==> src/rtl/rr_arb_pipeline_pkg.sv <==
// Shared types and helpers for the round-robin arbitrated register pipeline.
// Stage record layout; a macro because package typedefs cannot take parameters.
`define RR_STAGE_T(CHW, W) struct packed { logic valid; logic [(CHW)-1:0] ch; logic [(W)-1:0] data; }

package rr_pipe_pkg;

   // Channel tag width; a single channel still carries a one-bit (always zero) tag.
   function automatic int ch_w(input int num_ch);
      return (num_ch > 1) ? $clog2(num_ch) : 1;
   endfunction

   // Pointer after an accept of channel g; an out-of-range g means no accept and ptr holds.
   function automatic int unsigned rr_next(input int unsigned ptr,
                                           input int unsigned g,
                                           input int unsigned num_ch);
      return (g < num_ch) ? ((g + 1) % num_ch) : ptr;
   endfunction

endpackage

==> src/rtl/rr_arb_pipeline_if.sv <==
// Producer/consumer handshake bundle around the arbitrated pipeline.
interface rr_arb_pipeline_if #(
   parameter int NUM_CH = 4,
   parameter int WIDTH  = 8,
   parameter int DEPTH  = 3
);
   localparam int CH_W  = rr_pipe_pkg::ch_w(NUM_CH);
   localparam int OCC_W = $clog2(DEPTH + 1);

   logic [NUM_CH-1:0]       in_valid;
   logic [NUM_CH-1:0]       in_ready;
   logic [NUM_CH*WIDTH-1:0] in_data;
   logic                    out_valid;
   logic                    out_ready;
   logic [WIDTH-1:0]        out_data;
   logic [CH_W-1:0]         out_ch;
   logic [OCC_W-1:0]        occupancy;

   modport slave (
      input  in_valid, in_data, out_ready,
      output in_ready, out_valid, out_data, out_ch, occupancy
   );

   modport master (
      output in_valid, in_data, out_ready,
      input  in_ready, out_valid, out_data, out_ch, occupancy
   );
endinterface

==> src/rtl/rr_arb_pipeline_arbiter.sv <==
// Combinational round-robin arbiter: first requester at or after ptr, wrapping modulo NUM_CH.
module rr_arbiter
   import rr_pipe_pkg::*;
#(
   parameter  int NUM_CH = 4,
   localparam int CH_W   = ch_w(NUM_CH)
) (
   input  logic [NUM_CH-1:0] req_i,
   input  logic [CH_W-1:0]   ptr_i,
   output logic [NUM_CH-1:0] gnt_o,
   output logic [CH_W-1:0]   idx_o,
   output logic              any_o
);

   always_comb begin
      int cand;
      gnt_o = '0;
      idx_o = '0;
      any_o = 1'b0;
      cand  = 0;
      for (int k = 0; k < NUM_CH; k++) begin
         cand = int'((32'(ptr_i) + 32'(k)) % 32'(NUM_CH));
         if (!any_o && req_i[cand]) begin
            any_o       = 1'b1;
            gnt_o[cand] = 1'b1;
            idx_o       = CH_W'(cand);
         end
      end
   end

endmodule

==> src/rtl/rr_arb_pipeline.sv <==
// Round-robin arbitrated register pipeline: NUM_CH producers share one DEPTH-stage valid/ready pipe.
module rr_arb_pipeline
   import rr_pipe_pkg::*;
#(
   parameter int NUM_CH = 4,
   parameter int WIDTH  = 8,
   parameter int DEPTH  = 3
) (
   input logic              clk,
   input logic              rst,
   rr_arb_pipeline_if.slave bus
);

   localparam int CH_W  = ch_w(NUM_CH);
   localparam int OCC_W = $clog2(DEPTH + 1);

   typedef `RR_STAGE_T(CH_W, WIDTH) stage_t;

   logic [CH_W-1:0]   ptr_q, ptr_d;
   logic [OCC_W-1:0]  occ_q, occ_d;
   logic [NUM_CH-1:0] gnt;
   logic [CH_W-1:0]   gidx;
   logic              any_req;
   logic              accept;
   logic [DEPTH-1:0]  vld_q;
   logic [DEPTH-1:0]  vld_d;
   logic [DEPTH-1:0]  adv;
   stage_t            in_beat;
   stage_t            stage_q [DEPTH];

   rr_arbiter #(.NUM_CH(NUM_CH)) u_arb (
      .req_i (bus.in_valid),
      .ptr_i (ptr_q),
      .gnt_o (gnt),
      .idx_o (gidx),
      .any_o (any_req)
   );

   // rst gates the grant so nothing is offered a ready while the block is held in reset.
   assign accept       = any_req & adv[0] & rst;
   assign bus.in_ready = gnt & {NUM_CH{adv[0] & rst}};

   always_comb begin
      in_beat       = '0;
      in_beat.valid = accept;
      in_beat.ch    = gidx;
      in_beat.data  = bus.in_data[32'(gidx)*WIDTH +: WIDTH];
   end

   assign ptr_d = CH_W'(rr_next(32'(ptr_q), accept ? 32'(gidx) : 32'(NUM_CH), 32'(NUM_CH)));
   assign occ_d = OCC_W'($countones(vld_d));

   for (genvar gi = 0; gi < DEPTH; gi++) begin : g_stage
      stage_t src;
      stage_t st_d;
      stage_t st_q;

      if (gi == 0) begin : g_head
         assign src = in_beat;
      end else begin : g_body
         assign src = stage_q[gi-1];
      end

      // Flattened stall chain: a stage moves unless it and every stage after it are full and stalled.
      assign adv[gi] = bus.out_ready | ~(&vld_q[DEPTH-1:gi]);

      // Tag and data only follow valid beats, so an emptied stage keeps its last contents.
      always_comb begin
         st_d = st_q;
         if (adv[gi]) begin
            st_d.valid = src.valid;
            if (src.valid) begin
               st_d.ch   = src.ch;
               st_d.data = src.data;
            end
         end
      end

      always_ff @(posedge clk or negedge rst) begin
         if (!rst) begin
            st_q <= '0;
         end else begin
            st_q <= st_d;
         end
      end

      assign stage_q[gi] = st_q;
      assign vld_q[gi]   = st_q.valid;
      assign vld_d[gi]   = st_d.valid;
   end

   always_ff @(posedge clk or negedge rst) begin
      if (!rst) begin
         ptr_q <= '0;
         occ_q <= '0;
      end else begin
         ptr_q <= ptr_d;
         occ_q <= occ_d;
      end
   end

   assign bus.out_valid = stage_q[DEPTH-1].valid;
   assign bus.out_data  = stage_q[DEPTH-1].data;
   assign bus.out_ch    = stage_q[DEPTH-1].ch;
   assign bus.occupancy = occ_q;

   a_ready_onehot: assert property (@(posedge clk) disable iff (!rst)
      $onehot0(bus.in_ready));

   a_out_stable: assert property (@(posedge clk) disable iff (!rst)
      (bus.out_valid && !bus.out_ready) |=>
         (bus.out_valid && $stable(bus.out_data) && $stable(bus.out_ch)));

endmodule

==> src/flat_wrapper.sv <==
// flat-port wrapper written by rule: the top's interface ports become plain ports
module rr_arb_pipeline_flat import rr_pipe_pkg::*;
#(
   parameter int NUM_CH = 4,
   parameter int WIDTH  = 8,
   parameter int DEPTH  = 3
)
  (clk, rst, bus_in_valid, bus_in_data, bus_out_ready, bus_in_ready, bus_out_valid, bus_out_data, bus_out_ch, bus_occupancy);
  rr_arb_pipeline_if #(.NUM_CH(NUM_CH), .WIDTH(WIDTH), .DEPTH(DEPTH)) bus_i ();
  input logic clk;
  input logic rst;
  input wire logic [$bits(bus_i.in_valid)-1:0] bus_in_valid;
  input wire logic [$bits(bus_i.in_data)-1:0] bus_in_data;
  input wire logic [$bits(bus_i.out_ready)-1:0] bus_out_ready;
  output wire logic [$bits(bus_i.in_ready)-1:0] bus_in_ready;
  output wire logic [$bits(bus_i.out_valid)-1:0] bus_out_valid;
  output wire logic [$bits(bus_i.out_data)-1:0] bus_out_data;
  output wire logic [$bits(bus_i.out_ch)-1:0] bus_out_ch;
  output wire logic [$bits(bus_i.occupancy)-1:0] bus_occupancy;
  assign bus_i.in_valid = bus_in_valid;
  assign bus_i.in_data = bus_in_data;
  assign bus_i.out_ready = bus_out_ready;
  assign bus_in_ready = bus_i.in_ready;
  assign bus_out_valid = bus_i.out_valid;
  assign bus_out_data = bus_i.out_data;
  assign bus_out_ch = bus_i.out_ch;
  assign bus_occupancy = bus_i.occupancy;
  rr_arb_pipeline #(.NUM_CH(NUM_CH), .WIDTH(WIDTH), .DEPTH(DEPTH)) u_core (.clk(clk), .rst(rst), .bus(bus_i));
endmodule
==> config.mk <==
export PLATFORM = asap7
export DESIGN_NAME = rr_arb_pipeline_flat
export DESIGN_NICKNAME = d
export VERILOG_FILES = /design/src/rtl/rr_arb_pipeline_pkg.sv /design/src/rtl/rr_arb_pipeline_if.sv /design/src/rtl/rr_arb_pipeline_arbiter.sv /design/src/rtl/rr_arb_pipeline.sv /design/src/flat_wrapper.sv
export SDC_FILE = /design/constraint.sdc
export NUM_CORES = 1
export LEC_CHECK = 0
export BUFFER_PORTS_ARGS = -buffer_cell BUFx2_ASAP7_75t_R
export CAP_MARGIN = 10
export CORE_ASPECT_RATIO = 1.4
export CORE_UTILIZATION = 60
export CORNER = TC
export DETAILED_ROUTE_END_ITERATION = 12
export PLACE_DENSITY = 0.87
export REMOVE_ABC_BUFFERS = 1
export SLEW_MARGIN = 20
export SYNTH_ARGS = -nofsm -noshare
export SYNTH_HDL_FRONTEND = slang
export SYNTH_HIERARCHICAL = 1
export SYNTH_MINIMUM_KEEP_SIZE = 0
export SYNTH_SLANG_ARGS = --single-unit
==> constraint.sdc <==
# times in ps, capacitances in fF
create_clock -name clk -period 690 [get_ports clk]
set_input_delay 103.5 -clock clk [delete_from_list [all_inputs] [get_ports clk]]
set_output_delay 103.5 -clock clk [all_outputs]
set_load 0.5 [all_outputs]
==> results of run 1 <==
-- synth_stat cells (2+ instances only) --
library cell  instances  area share
BUFx6f                3       0.013
OA21x2               24       0.070
AO31x2                8       0.054
AO21x1               10       0.025
AOI21x1              31        0.10
OR4x1                 2      0.0059
AO211x2              16        0.11
BUFx3                 3      0.0075
BUFx2                 6       0.013
DFFASRHQNx1          37        0.40
OA211x2               3       0.010
INVx1                23       0.029
BUFx12f               3       0.023
AND2x4                2      0.0084
NOR2x1                4       0.010
AND3x1                6       0.015
AND2x2               18       0.045
NAND2x1               2      0.0050
OAI21x1               2      0.0067
-- cell type report --
cell class / count / area, um^2
Sequential cell: 37 / 14.0
Multi-Input combinational cell: 138 / 17.7
Tap cell: 66 / 1.92
Inverter: 25 / 1.21
Clock inverter: 1 / 0.0875
Tie cell: 37 / 1.62
Timing Repair Buffer: 55 / 4.01
Clock buffer: 6 / 0.539
Fill cell: 289 / 15.7
-- registers in the layout (all words and copies together), names as in the netlist --
| name | count |
|---|---|
| u_core/bus.out_data | 8 |
| u_core/bus.out_ch | 2 |
| u_core/g_stage.st_q | 22 |
| u_core/bus.occupancy | 2 |
| u_core/ptr_q | 2 |
| u_core/bus.out_valid | 1 |
-- worst register-to-register path, stage by stage, from the launching register on --
cell,delay [ps]
DFFASRHQNx1,62
INVx1,58
INVx8,21
OR3x1,30
OA211x2,57
INVx2,58
AO211x2,51
AO31x2,21
-- metal layers --
metal  track usage  wire length [um]  up-vias
M1               -                 -      873
M2           0.123               157     1114
M3           0.165               281      100
M4          0.0380                56       23
M5          0.0274                19        0
M6               0                 0        0
M7               0                 0        -
-- power groups by stage --
stage	Sequential [uW]	Combinational, uW	Clock (uW)
4_1_cts	113	123	33.6
5_1_grt	114	128	35.3
3_3_place_gp	114	121	0
6_report	113	122	33.2
3_5_place_dp	115	123	0
2_1_floorplan	113	99.7	0
-- per-stage QoR --
step	cell area (um^2)	total power, uW	hold WS (ps)	cells
after detailed placement	40.4	238	57.3	358
after CTS	41.1	269	52.2	365
after floorplan	34.5	213	56.0	237
after global placement	40.4	235	56.9	358
final	41.1	267	52.2	365
after global routing	41.1	278	51.4	365
-- worst max path at each step --
stage	slack (ps)	to	from	cells after the start
global placement	303	bus_in_ready[1]	bus_out_ready	4
CTS	251	bus_in_ready[3]	u_core/g_stage[1].st_q[10]$_DFF_PN0_	3
floorplan	354	u_core/g_stage[0].st_q[0]$_DFFE_PN0P_	u_core/ptr_q[1]$_DFFE_PN0N_	7
finish	251	bus_in_ready[3]	u_core/g_stage[1].st_q[10]$_DFF_PN0_	3
global route	237	bus_in_ready[3]	u_core/g_stage[1].st_q[10]$_DFF_PN0_	3
detailed placement	300	bus_in_ready[3]	bus_out_ready	4
-- cell families (layout without fill, tap and decap cells) --
logic type,count (synthesis),in the layout,synth area share
AND/OR/NAND/NOR,38,38,0.103
buffers and inverters,40,87,0.0899
flip-flops,37,37,0.402
AO/OA/AOI/OAI,98,98,0.393
adder cells (fa/ha/maj),1,1,0.00586
XOR/XNOR,1,1,0.00460
other,1,37,0.00125
==> results.sh, run 1 <==
export IMPL_status="completed"
export IMPL_clk_pin_slew_worst_paths_ps=32
export IMPL_fin_tns_setup_ps=0
export IMPL_final_common_cell="BUFx2"
export IMPL_yosysWarningCount=34
export IMPL_synth_seq_area_share=0.402
export IMPL_swShare=0.360
export IMPL_rsz0062_at_grt="no"
export IMPL_grt_pass1_wl_um=888
export IMPL_grt_start_max_net_pins=43
export IMPL_gp_congestion=0.516
export IMPL_timing_rr_end="u_core/g_stage[0].st_q[3]$_DFFE_PN0P_"
export IMPL_die_h_um=11.0
export IMPL_synth_avg_cell_area_um2=0.161
export IMPL_slew_headroom=0.451
export IMPL_powerDensity_nw_per_um2=6510
export IMPL_critPathKind="flip-flop to primary output"
export IMPL_cp_arrival_ps=336
export IMPL_rows=33
export IMPL_holdCritPathClass="flip-flop to flip-flop"
export IMPL_cap_viol_max_count=0
export IMPL_wire_per_inst_um=1.41
export IMPL_netlist_instances=216
export IMPL_power_frac_comb=0.455
export IMPL_seqPwrFrac=0.421
export IMPL_drcViolationCount=0
export IMPL_crit_path_cell_trace="OR4x1 -> AND3x1 -> BUFx2"
export IMPL_cp_top_family="simple AND/OR/NAND/NOR gates"
export IMPL_crit_fanout=18
export IMPL_finClkSkew_ps=4.68
export IMPL_critical_path_buf_inv_count=1
export IMPL_finalWorstSetupSlack_ps=251
export IMPL_drtAntennaViolNets=0
export IMPL_hpwlAfterDp_um=430
export IMPL_critPathCaptureType="primary output"
export IMPL_clockBufferDepth=2
export IMPL_hold_viol_final=0
export IMPL_drtIter0Drc=43
export IMPL_rrSetupSlack_ps=317
export IMPL_grt_pass1_vias=2098
export IMPL_initial_core_util=0.614
export IMPL_fin_crit_ps=439
export IMPL_p_int_uw=171
export IMPL_routed_wl_um=514
export IMPL_final_cell_mix="60 x BUFx2, 37 x DFFASRHQNx1, 37 x TIEHIx1"
export IMPL_pre_cts_ws_ps=300
export IMPL_fin_util=0.723
export IMPL_cts_sinks=37
export IMPL_synth_async_reset_ratio=1.00
export IMPL_vias_per_cell=5.78
export IMPL_synth_flop_cell="DFFASRHQNx1"
export IMPL_final_period_utilization=0.637
export IMPL_clkLatencyLatePin_ps=52
export IMPL_cp_required_ps=587
export IMPL_worstMarginPinSlew_ps=176
export IMPL_r2r_start="u_core/ptr_q[1]$_DFFE_PN0N_"
export IMPL_h_tree_depth=2
export IMPL_grt_ovfl_total=0
export IMPL_cts_buffers=5
export IMPL_firstDrtPassIters=2
export IMPL_root_buffer="BUFx2"
export IMPL_yosysUniqueCellTypes=32
export IMPL_nNetsFinal=339
export IMPL_crit_path_start_kind="flip-flop"
export IMPL_layout_drive_gt1_share=0.465
export IMPL_n_antenna_cell=0
export IMPL_fmax_mhz=2280
export IMPL_critical_path_max_stage_delay_ps=109
export IMPL_clkPwrFrac=0.124
export IMPL_cts_tree="done"
export IMPL_switchingPower_uw=96.4
export IMPL_grt_usage=0.0728
export IMPL_coreArea_um2=56.8
export IMPL_r2r_cells=7
export IMPL_area_growth_pct=17.8
export IMPL_pin_count=56
export IMPL_cts_setup_buffers=0
export IMPL_ys_seq_elements=37
export IMPL_peakVddDrop_mv=1.59
export IMPL_vias=2110
export IMPL_leakagePower_uw=0.0252
export IMPL_fp_dieArea_um2=93.0
export IMPL_hold_depth=1
export IMPL_synth_area_um2=34.9
export IMPL_hold_path_end="u_core/bus.out_data[3]$_DFFE_PN0P_"
export IMPL_dieWidth_um=8.44
export IMPL_cpMaxStageDelayCell="OR4x1"
export IMPL_ctsHoldBuffers=0
export IMPL_hp_start="u_core/g_stage[1].st_q[3]$_DFFE_PN0P_"
export IMPL_portBuffers=55
export IMPL_final_setup_viol_count=0
export IMPL_post_cts_resized=0
export IMPL_slew_viol_final=0
Note: power is estimated with default switching activity, not from simulation.
==> run 2: changes to the inputs <==
Settings changed: ABC_AREA from default to 1, CORE_UTILIZATION 60 to 57, PLACE_DENSITY 0.87 to 0.83.
Clock period 690 ps to 460 ps, I/O delays scaled along.
==> run 2 against run 1 <==
  * Sequential power increased by 55%
  * First-iteration DRC count increased by 7.0%
  * Total power increased to 2.7 times the previous value
  * Cell count increased by 21%
  * Sequential share of layout area decreased by 3.4 points
  * Non-clock buffer count increased by 6
  * Clock power increased by 89%
  * Setup slack got worse by 230 ps
  * Clock skew increased by 0.23 ps
  * Worst hold slack got worse by 13 ps
  * Critical path depth increased by 7
  * Critical endpoint unchanged
  * Largest cell class unchanged
==> results.sh, run 2 <==
export IMPL_synth_area_top_cells="DFFASRHQNx1 36%, OAI21x1 9.4%, NOR2x1 7.7%, NAND2x1 7.1%, AOI21x1 7.0%"
export IMPL_rsz0062_at_grt="no"
export IMPL_grt_pass1_wl_um=1070
export IMPL_grt_pass1_vias=2544
export IMPL_largest_reg_flops=22
export IMPL_drtIter0Drc=46
export IMPL_synth_adder_area_share=0.00531
export IMPL_die_h_um=11.7
export IMPL_ctsHoldBuffers=0
export IMPL_synth_area_leader_cell="DFFASRHQNx1"
export IMPL_peakVddDrop_mv=3.97
export IMPL_n_antenna_cell=0
export IMPL_dp_cells=434
export IMPL_rows=35
export IMPL_fin_crit_ps=444
export IMPL_cts_tree="done"
export IMPL_final_period_utilization=0.965
export IMPL_fp_dieArea_um2=105
export IMPL_cts_buffers=5
export IMPL_final_cell_mix="60 x BUFx2, 37 x DFFASRHQNx1, 37 x TIEHIx1"
export IMPL_synthTopCellsByCount="37 x DFFASRHQNx1, 35 x INVx1, 34 x NOR2x1"
export IMPL_clockBufferDepth=2
export IMPL_grt_usage=0.0779
export IMPL_portBuffers=55
export IMPL_critical_path_max_stage_delay_ps=61
export IMPL_synth_compound_area_frac=0.255
export IMPL_drcViolationCount=0
export IMPL_routed_wl_um=622
export IMPL_yosysWarningCount=34
export IMPL_synth_flop_cell="DFFASRHQNx1"
export IMPL_root_buffer="BUFx2"
export IMPL_status="completed"
export IMPL_synth_seq_area_share=0.365
export IMPL_powerDensity_nw_per_um2=16100
export IMPL_synth_comb_area_leader="simple AND/OR/NAND/NOR gates"
export IMPL_synth_area_um2=38.4
export IMPL_critPathKind="flip-flop to primary output"
export IMPL_cp_arrival_ps=375
export IMPL_gp_congestion=0.519
export IMPL_largest_register="u_core/g_stage.st_q"
export IMPL_finClkSkew_ps=4.91
export IMPL_cpMaxStageDelayCell="DFFASRHQNx1"
export IMPL_clkLatencyLatePin_ps=53
export IMPL_grt_ovfl_total=0
export IMPL_placed_cell_area_um2=44.7
export IMPL_synth_top_area_frac=0.365
export IMPL_hold_viol_final=0
export IMPL_crit_path_cell_trace="INVx1 -> INVx2 -> AOI21x1 -> NAND2x1 -> OAI21x1 -> INVx2 -> NAND3x1 -> NAND3x1 -> AND2x2 -> BUFx2"
export IMPL_firstDrtPassIters=2
export IMPL_cts_setup_buffers=0
export IMPL_slew_headroom=0.462
export IMPL_layout_drive_gt1_share=0.253
export IMPL_r2r_cells=12
export IMPL_yosys_area_share_simple=0.257
export IMPL_h_tree_depth=2
export IMPL_synth_avg_cell_area_um2=0.136
export IMPL_cts_sinks=37
export IMPL_leakagePower_uw=0.0274
export IMPL_netlist_instances=282
export IMPL_yosysUniqueCellTypes=32
export IMPL_holdCritPathClass="primary input to asynchronous set/reset pin"
export IMPL_crit_path_start_kind="flip-flop"
export IMPL_post_cts_resized=0
export IMPL_final_common_cell="BUFx2"
export IMPL_coreArea_um2=65.3
export IMPL_synthXorXnorAreaFrac=0.0133
export IMPL_final_cell_count_no_fill=442
export IMPL_critPathCaptureType="primary output"
export IMPL_slew_viol_final=0
export IMPL_crit_fanout=9
export IMPL_vias_per_cell=5.69
export IMPL_hpwlAfterDp_um=502
export IMPL_dieWidth_um=8.94
export IMPL_worstMarginPinSlew_ps=172
export IMPL_initial_core_util=0.588
export IMPL_cp_required_ps=391
export IMPL_pin_count=56
export IMPL_synth_most_common_cell="DFFASRHQNx1"
export IMPL_ys_seq_elements=37
export IMPL_synth_async_reset_ratio=1.00
export IMPL_vias=2516
export IMPL_design_area_um2=45.6
export IMPL_wire_per_inst_um=1.41
export IMPL_fmax_mhz=2250
export IMPL_nNetsFinal=411
export IMPL_grt_start_max_net_pins=40
export IMPL_final_setup_viol_count=0
export IMPL_cap_viol_max_count=0
export IMPL_clk_pin_slew_worst_paths_ps=35
export IMPL_drtAntennaViolNets=0
export IMPL_area_growth_pct=18.6
export IMPL_holdWs_ps=39.6
## run 2: cell types whose count changed in the layout (fill, tap and decap cells not counted), sizes merged, moves of 16 or more
cell / before / now
NAND2: 3 / 34
OA21: 24 / 1
OAI21: 2 / 31
INV: 26 / 43
AO211: 16 / 0
NOR2: 4 / 37
## run 2: routing by layer
layer	GRT usage	up-vias	routed length [um]
M3	0.169	111	326
M1	-	1037	-
M6	0	0	0
M5	0.0263	0	32
M7	0	-	0
M4	0.0293	30	54
M2	0.154	1338	210
## run 2: area by class of cell
| cell class | count | area (um^2) |
|---|---|---|
| Clock inverter | 1 | 0.0875 |
| Multi-Input combinational cell | 187 | 20.4 |
| Sequential cell | 37 | 14.0 |
| Fill cell | 378 | 19.8 |
| Timing Repair Buffer | 61 | 4.59 |
| Inverter | 42 | 2.01 |
| Tie cell | 37 | 1.62 |
| Tap cell | 70 | 2.04 |
| Clock buffer | 7 | 0.773 |
## run 2: critical path: cells and delay by family (launching register included)
kind	cells	cell delay, ps
AND/OR/NAND/NOR	4	78
flip-flops	1	61
buffers and inverters	4	133
AO/OA/AOI/OAI	2	47
## run 2: through the flow
step	utilization	power (uW)	setup TNS [ps]	worst slack, ps
after global placement	0.684	667	0	41.9
after floorplan	-	595	-246	-31.4
after CTS	0.698	737	0	17.1
final	0.698	734	0	16.3
after global routing	0.698	768	0	5.15
after detailed placement	0.684	676	0	34.5
## run 2: path summary, 6_finish.rpt
check | start | to | slack [ps]
max | u_core/ptr_q[1]$_DFFE_PN0N_ | bus_in_ready[3] | 16
min | rst | u_core/bus.occupancy[1]$_DFF_PN0_ | 40
max reg2reg | u_core/ptr_q[1]$_DFFE_PN0N_ | u_core/g_stage[0].st_q[4]$_DFFE_PN0P_ | 27
min reg2reg | u_core/g_stage[0].st_q[2]$_DFFE_PN0P_ | u_core/g_stage[0].st_q[2]$_DFFE_PN0P_ | 63
min in group clk | bus_in_data[11] | u_core/g_stage[0].st_q[3]$_DFFE_PN0P_ | 51
max in group asynchronous | rst | u_core/g_stage[0].st_q[2]$_DFFE_PN0P_ | 382
## run 2: power by group
part	switching, uW	total [uW]	internal, uW
clock network	32.5	62.7	30.3
registers	22.2	175	152
logic	312	497	185
total	367	734	368
## run 2: logic make-up (layout without fill, tap and decap cells)
family                     after synthesis  after routing
other                                    1             37
and+or+nand+nor                         95             95
buffers and inverters                   57            111
DFF                                     37             37
xor gates and xnor gates                 3              3
AOI/OAI and AO/OA                       88             88
adders and majority gates                1              1
==> run 3: changes to the inputs <==
Settings changed: BUFFER_PORTS_ARGS -buffer_cell BUFx2_ASAP7_75t_R to -buffer_cell BUFx3_ASAP7_75t_R, CAP_MARGIN 10 to 20, CORE_ASPECT_RATIO 1.4 to default.
==> run 3 against run 2 <==
  * Setup slack better by 3.2 ps
  * Worst hold slack worse by 24 ps
  * Global-route usage is 0.13 points higher
  * Via count is 3.5% higher
  * Core utilization is 0.091 points higher
  * Count of clock-buffer cells in the layout stayed put
  * Fmax is 0.73% higher
  * Total power is 1.4% higher
  * Non-clock buffer count stayed put
  * Cell count is 2.3% lower
  * Design area is 1.2% higher
==> results.sh, run 3 (same netlist as run 2, synthesis figures left out) <==
export IMPL_swShare=0.495
export IMPL_fmax_mhz=2270
export IMPL_critPathCaptureType="primary output"
export IMPL_nNetsFinal=411
export IMPL_fin_crit_ps=440
export IMPL_drtAntennaViolNets=0
export IMPL_firstDrtPassIters=2
export IMPL_fp_dieArea_um2=104
export IMPL_clk_pin_slew_worst_paths_ps=34
export IMPL_hpwlAfterDp_um=506
export IMPL_largest_register="u_core/g_stage.st_q"
export IMPL_final_common_cell="BUFx3"
export IMPL_p_int_uw=376
export IMPL_switchingPower_uw=368
export IMPL_design_area_um2=46.1
export IMPL_cp_top_family="simple AND/OR/NAND/NOR gates"
export IMPL_cts_setup_buffers=0
export IMPL_final_period_utilization=0.958
export IMPL_root_buffer="BUFx2"
export IMPL_seqPwrFrac=0.235
export IMPL_finClkSkew_ps=5.06
export IMPL_drtIter0Drc=57
export IMPL_grt_pass1_vias=2424
export IMPL_rsz0062_at_grt="no"
export IMPL_slew_viol_final=0
export IMPL_crit_path_cell_trace="INVx1 -> BUFx6f -> INVx4 -> NOR2x1 -> NOR2x1 -> NAND2x1 -> OAI21x1 -> NAND3x1 -> NAND3x1 -> AND2x2 -> BUFx3"
export IMPL_powerDensity_nw_per_um2=16100
export IMPL_multiInputGateArea_um2=20.4
export IMPL_cap_viol_max_count=0
export IMPL_pre_cts_ws_ps=38.6
export IMPL_dieWidth_um=10.2
export IMPL_n_antenna_cell=0
export IMPL_final_cell_mix="58 x BUFx3, 37 x DFFASRHQNx1, 37 x TIEHIx1"
export IMPL_area_growth_pct=20.0
export IMPL_portBuffers=55
export IMPL_r2r_cells=12
export IMPL_clockBufferDepth=2
export IMPL_worstMarginPinSlew_ps=167
export IMPL_placed_cell_area_um2=45.2
export IMPL_fin_util=0.698
export IMPL_cp_depth=11
export IMPL_hold_viol_final=0
export IMPL_vias_per_cell=6.03
export IMPL_wl_m2_um=229
export IMPL_power_frac_comb=0.681
export IMPL_cts_tree="done"
export IMPL_coreArea_um2=66.0
export IMPL_routed_wl_um=622
export IMPL_register_area_um2=14.0
export IMPL_gp_congestion=0.556
export IMPL_critical_path_max_stage_delay_ps=61
export IMPL_vias=2604
export IMPL_peakVddDrop_mv=5.52
export IMPL_grt_pass1_wl_um=1070
export IMPL_wire_per_inst_um=1.44
export IMPL_critical_path_buf_inv_count=4
export IMPL_h_tree_depth=2
export IMPL_critPathKind="flip-flop to primary output"
export IMPL_pin_count=56
export IMPL_slew_headroom=0.479
export IMPL_crit_path_start_kind="flip-flop"
export IMPL_grt_usage=0.0792
export IMPL_grt_ovfl_total=0
export IMPL_largest_reg_flops=22
export IMPL_status="completed"
export IMPL_cts_sinks=37
export IMPL_m4_wirelength_um=61
export IMPL_cpMaxStageDelayCell="DFFASRHQNx1"
export IMPL_cp_required_ps=391
export IMPL_crit_fanout=17
export IMPL_wl_m3_um=308
export IMPL_fillerInstances=352
export IMPL_grt_start_max_net_pins=37
export IMPL_layout_drive_gt1_share=0.255
export IMPL_die_h_um=10.2
export IMPL_drcViolationCount=0
export IMPL_clkLatencyLatePin_ps=53
export IMPL_leakagePower_uw=0.0295
export IMPL_initial_core_util=0.582
export IMPL_rows=30
export IMPL_holdCritPathClass="primary input to asynchronous set/reset pin"
export IMPL_clkPwrFrac=0.084
export IMPL_final_setup_viol_count=0
export IMPL_finalWorstSetupSlack_ps=19.5
export IMPL_cp_arrival_ps=371
export IMPL_cts_buffers=5
## run 3: power by group through the flow
| stage | registers [uW] | clock network, uW | logic, uW |
|---|---|---|---|
| after floorplan | 176 | 0 | 419 |
| after global placement | 177 | 0 | 500 |
| after detailed placement | 178 | 0 | 509 |
| after CTS | 175 | 63.0 | 510 |
| after global routing | 177 | 65.6 | 537 |
| final | 175 | 62.6 | 507 |
## run 3: cell type report
cell class              instances  area share
tie cells                      37      0.0351
inverters                      42      0.0439
clock buffers                   7      0.0168
flip-flops and latches         37       0.304
clock inverters                 1     0.00190
well taps                      60      0.0379
multi-input cells             187       0.442
repair buffers                 61       0.118
## run 3: per-layer routing
layer / track usage / part of all wire
M2: 0.181 / 0.37
M3: 0.156 / 0.50
M4: 0.0317 / 0.098
M5: 0.0200 / 0.037
M6: 0 / 0
M7: 0 / 0
## run 3: final timing paths
| check | slack [ps] | end | start |
|---|---|---|---|
| min reg2reg | 63 | u_core/g_stage[0].st_q[9]$_DFFE_PN0P_ | u_core/g_stage[0].st_q[9]$_DFFE_PN0P_ |
| max reg2reg | 56 | u_core/g_stage[0].st_q[1]$_DFFE_PN0P_ | u_core/ptr_q[0]$_DFFE_PN0N_ |
| min in group clk | 50 | u_core/g_stage[1].st_q[10]$_DFF_PN0_ | bus_out_ready |
| min | 16 | u_core/g_stage[0].st_q[10]$_DFF_PN0_ | rst |
| max in group asynchronous | 362 | u_core/g_stage[0].st_q[1]$_DFFE_PN0P_ | rst |
| max | 20 | bus_in_ready[1] | u_core/ptr_q[0]$_DFFE_PN0N_ |
## run 3: through the flow
| step | power, uW | cells | setup TNS (ps) | hold slack (ps) |
|---|---|---|---|---|
| after floorplan | 595 | 303 | -246 | 47.8 |
| after global placement | 677 | 423 | 0 | 63.1 |
| after detailed placement | 687 | 423 | 0 | 63.3 |
| after CTS | 748 | 432 | 0 | 14.7 |
| after global routing | 780 | 432 | 0 | 12.2 |
| final | 745 | 432 | 0 | 15.8 |
## run 3: repair_timing
action / CTS / global route
hold buffers: 1 / 0
resized for setup: 0 / 1
hold endpoints to repair: 1 / 0
endpoints found under the setup margin: 0 / 2
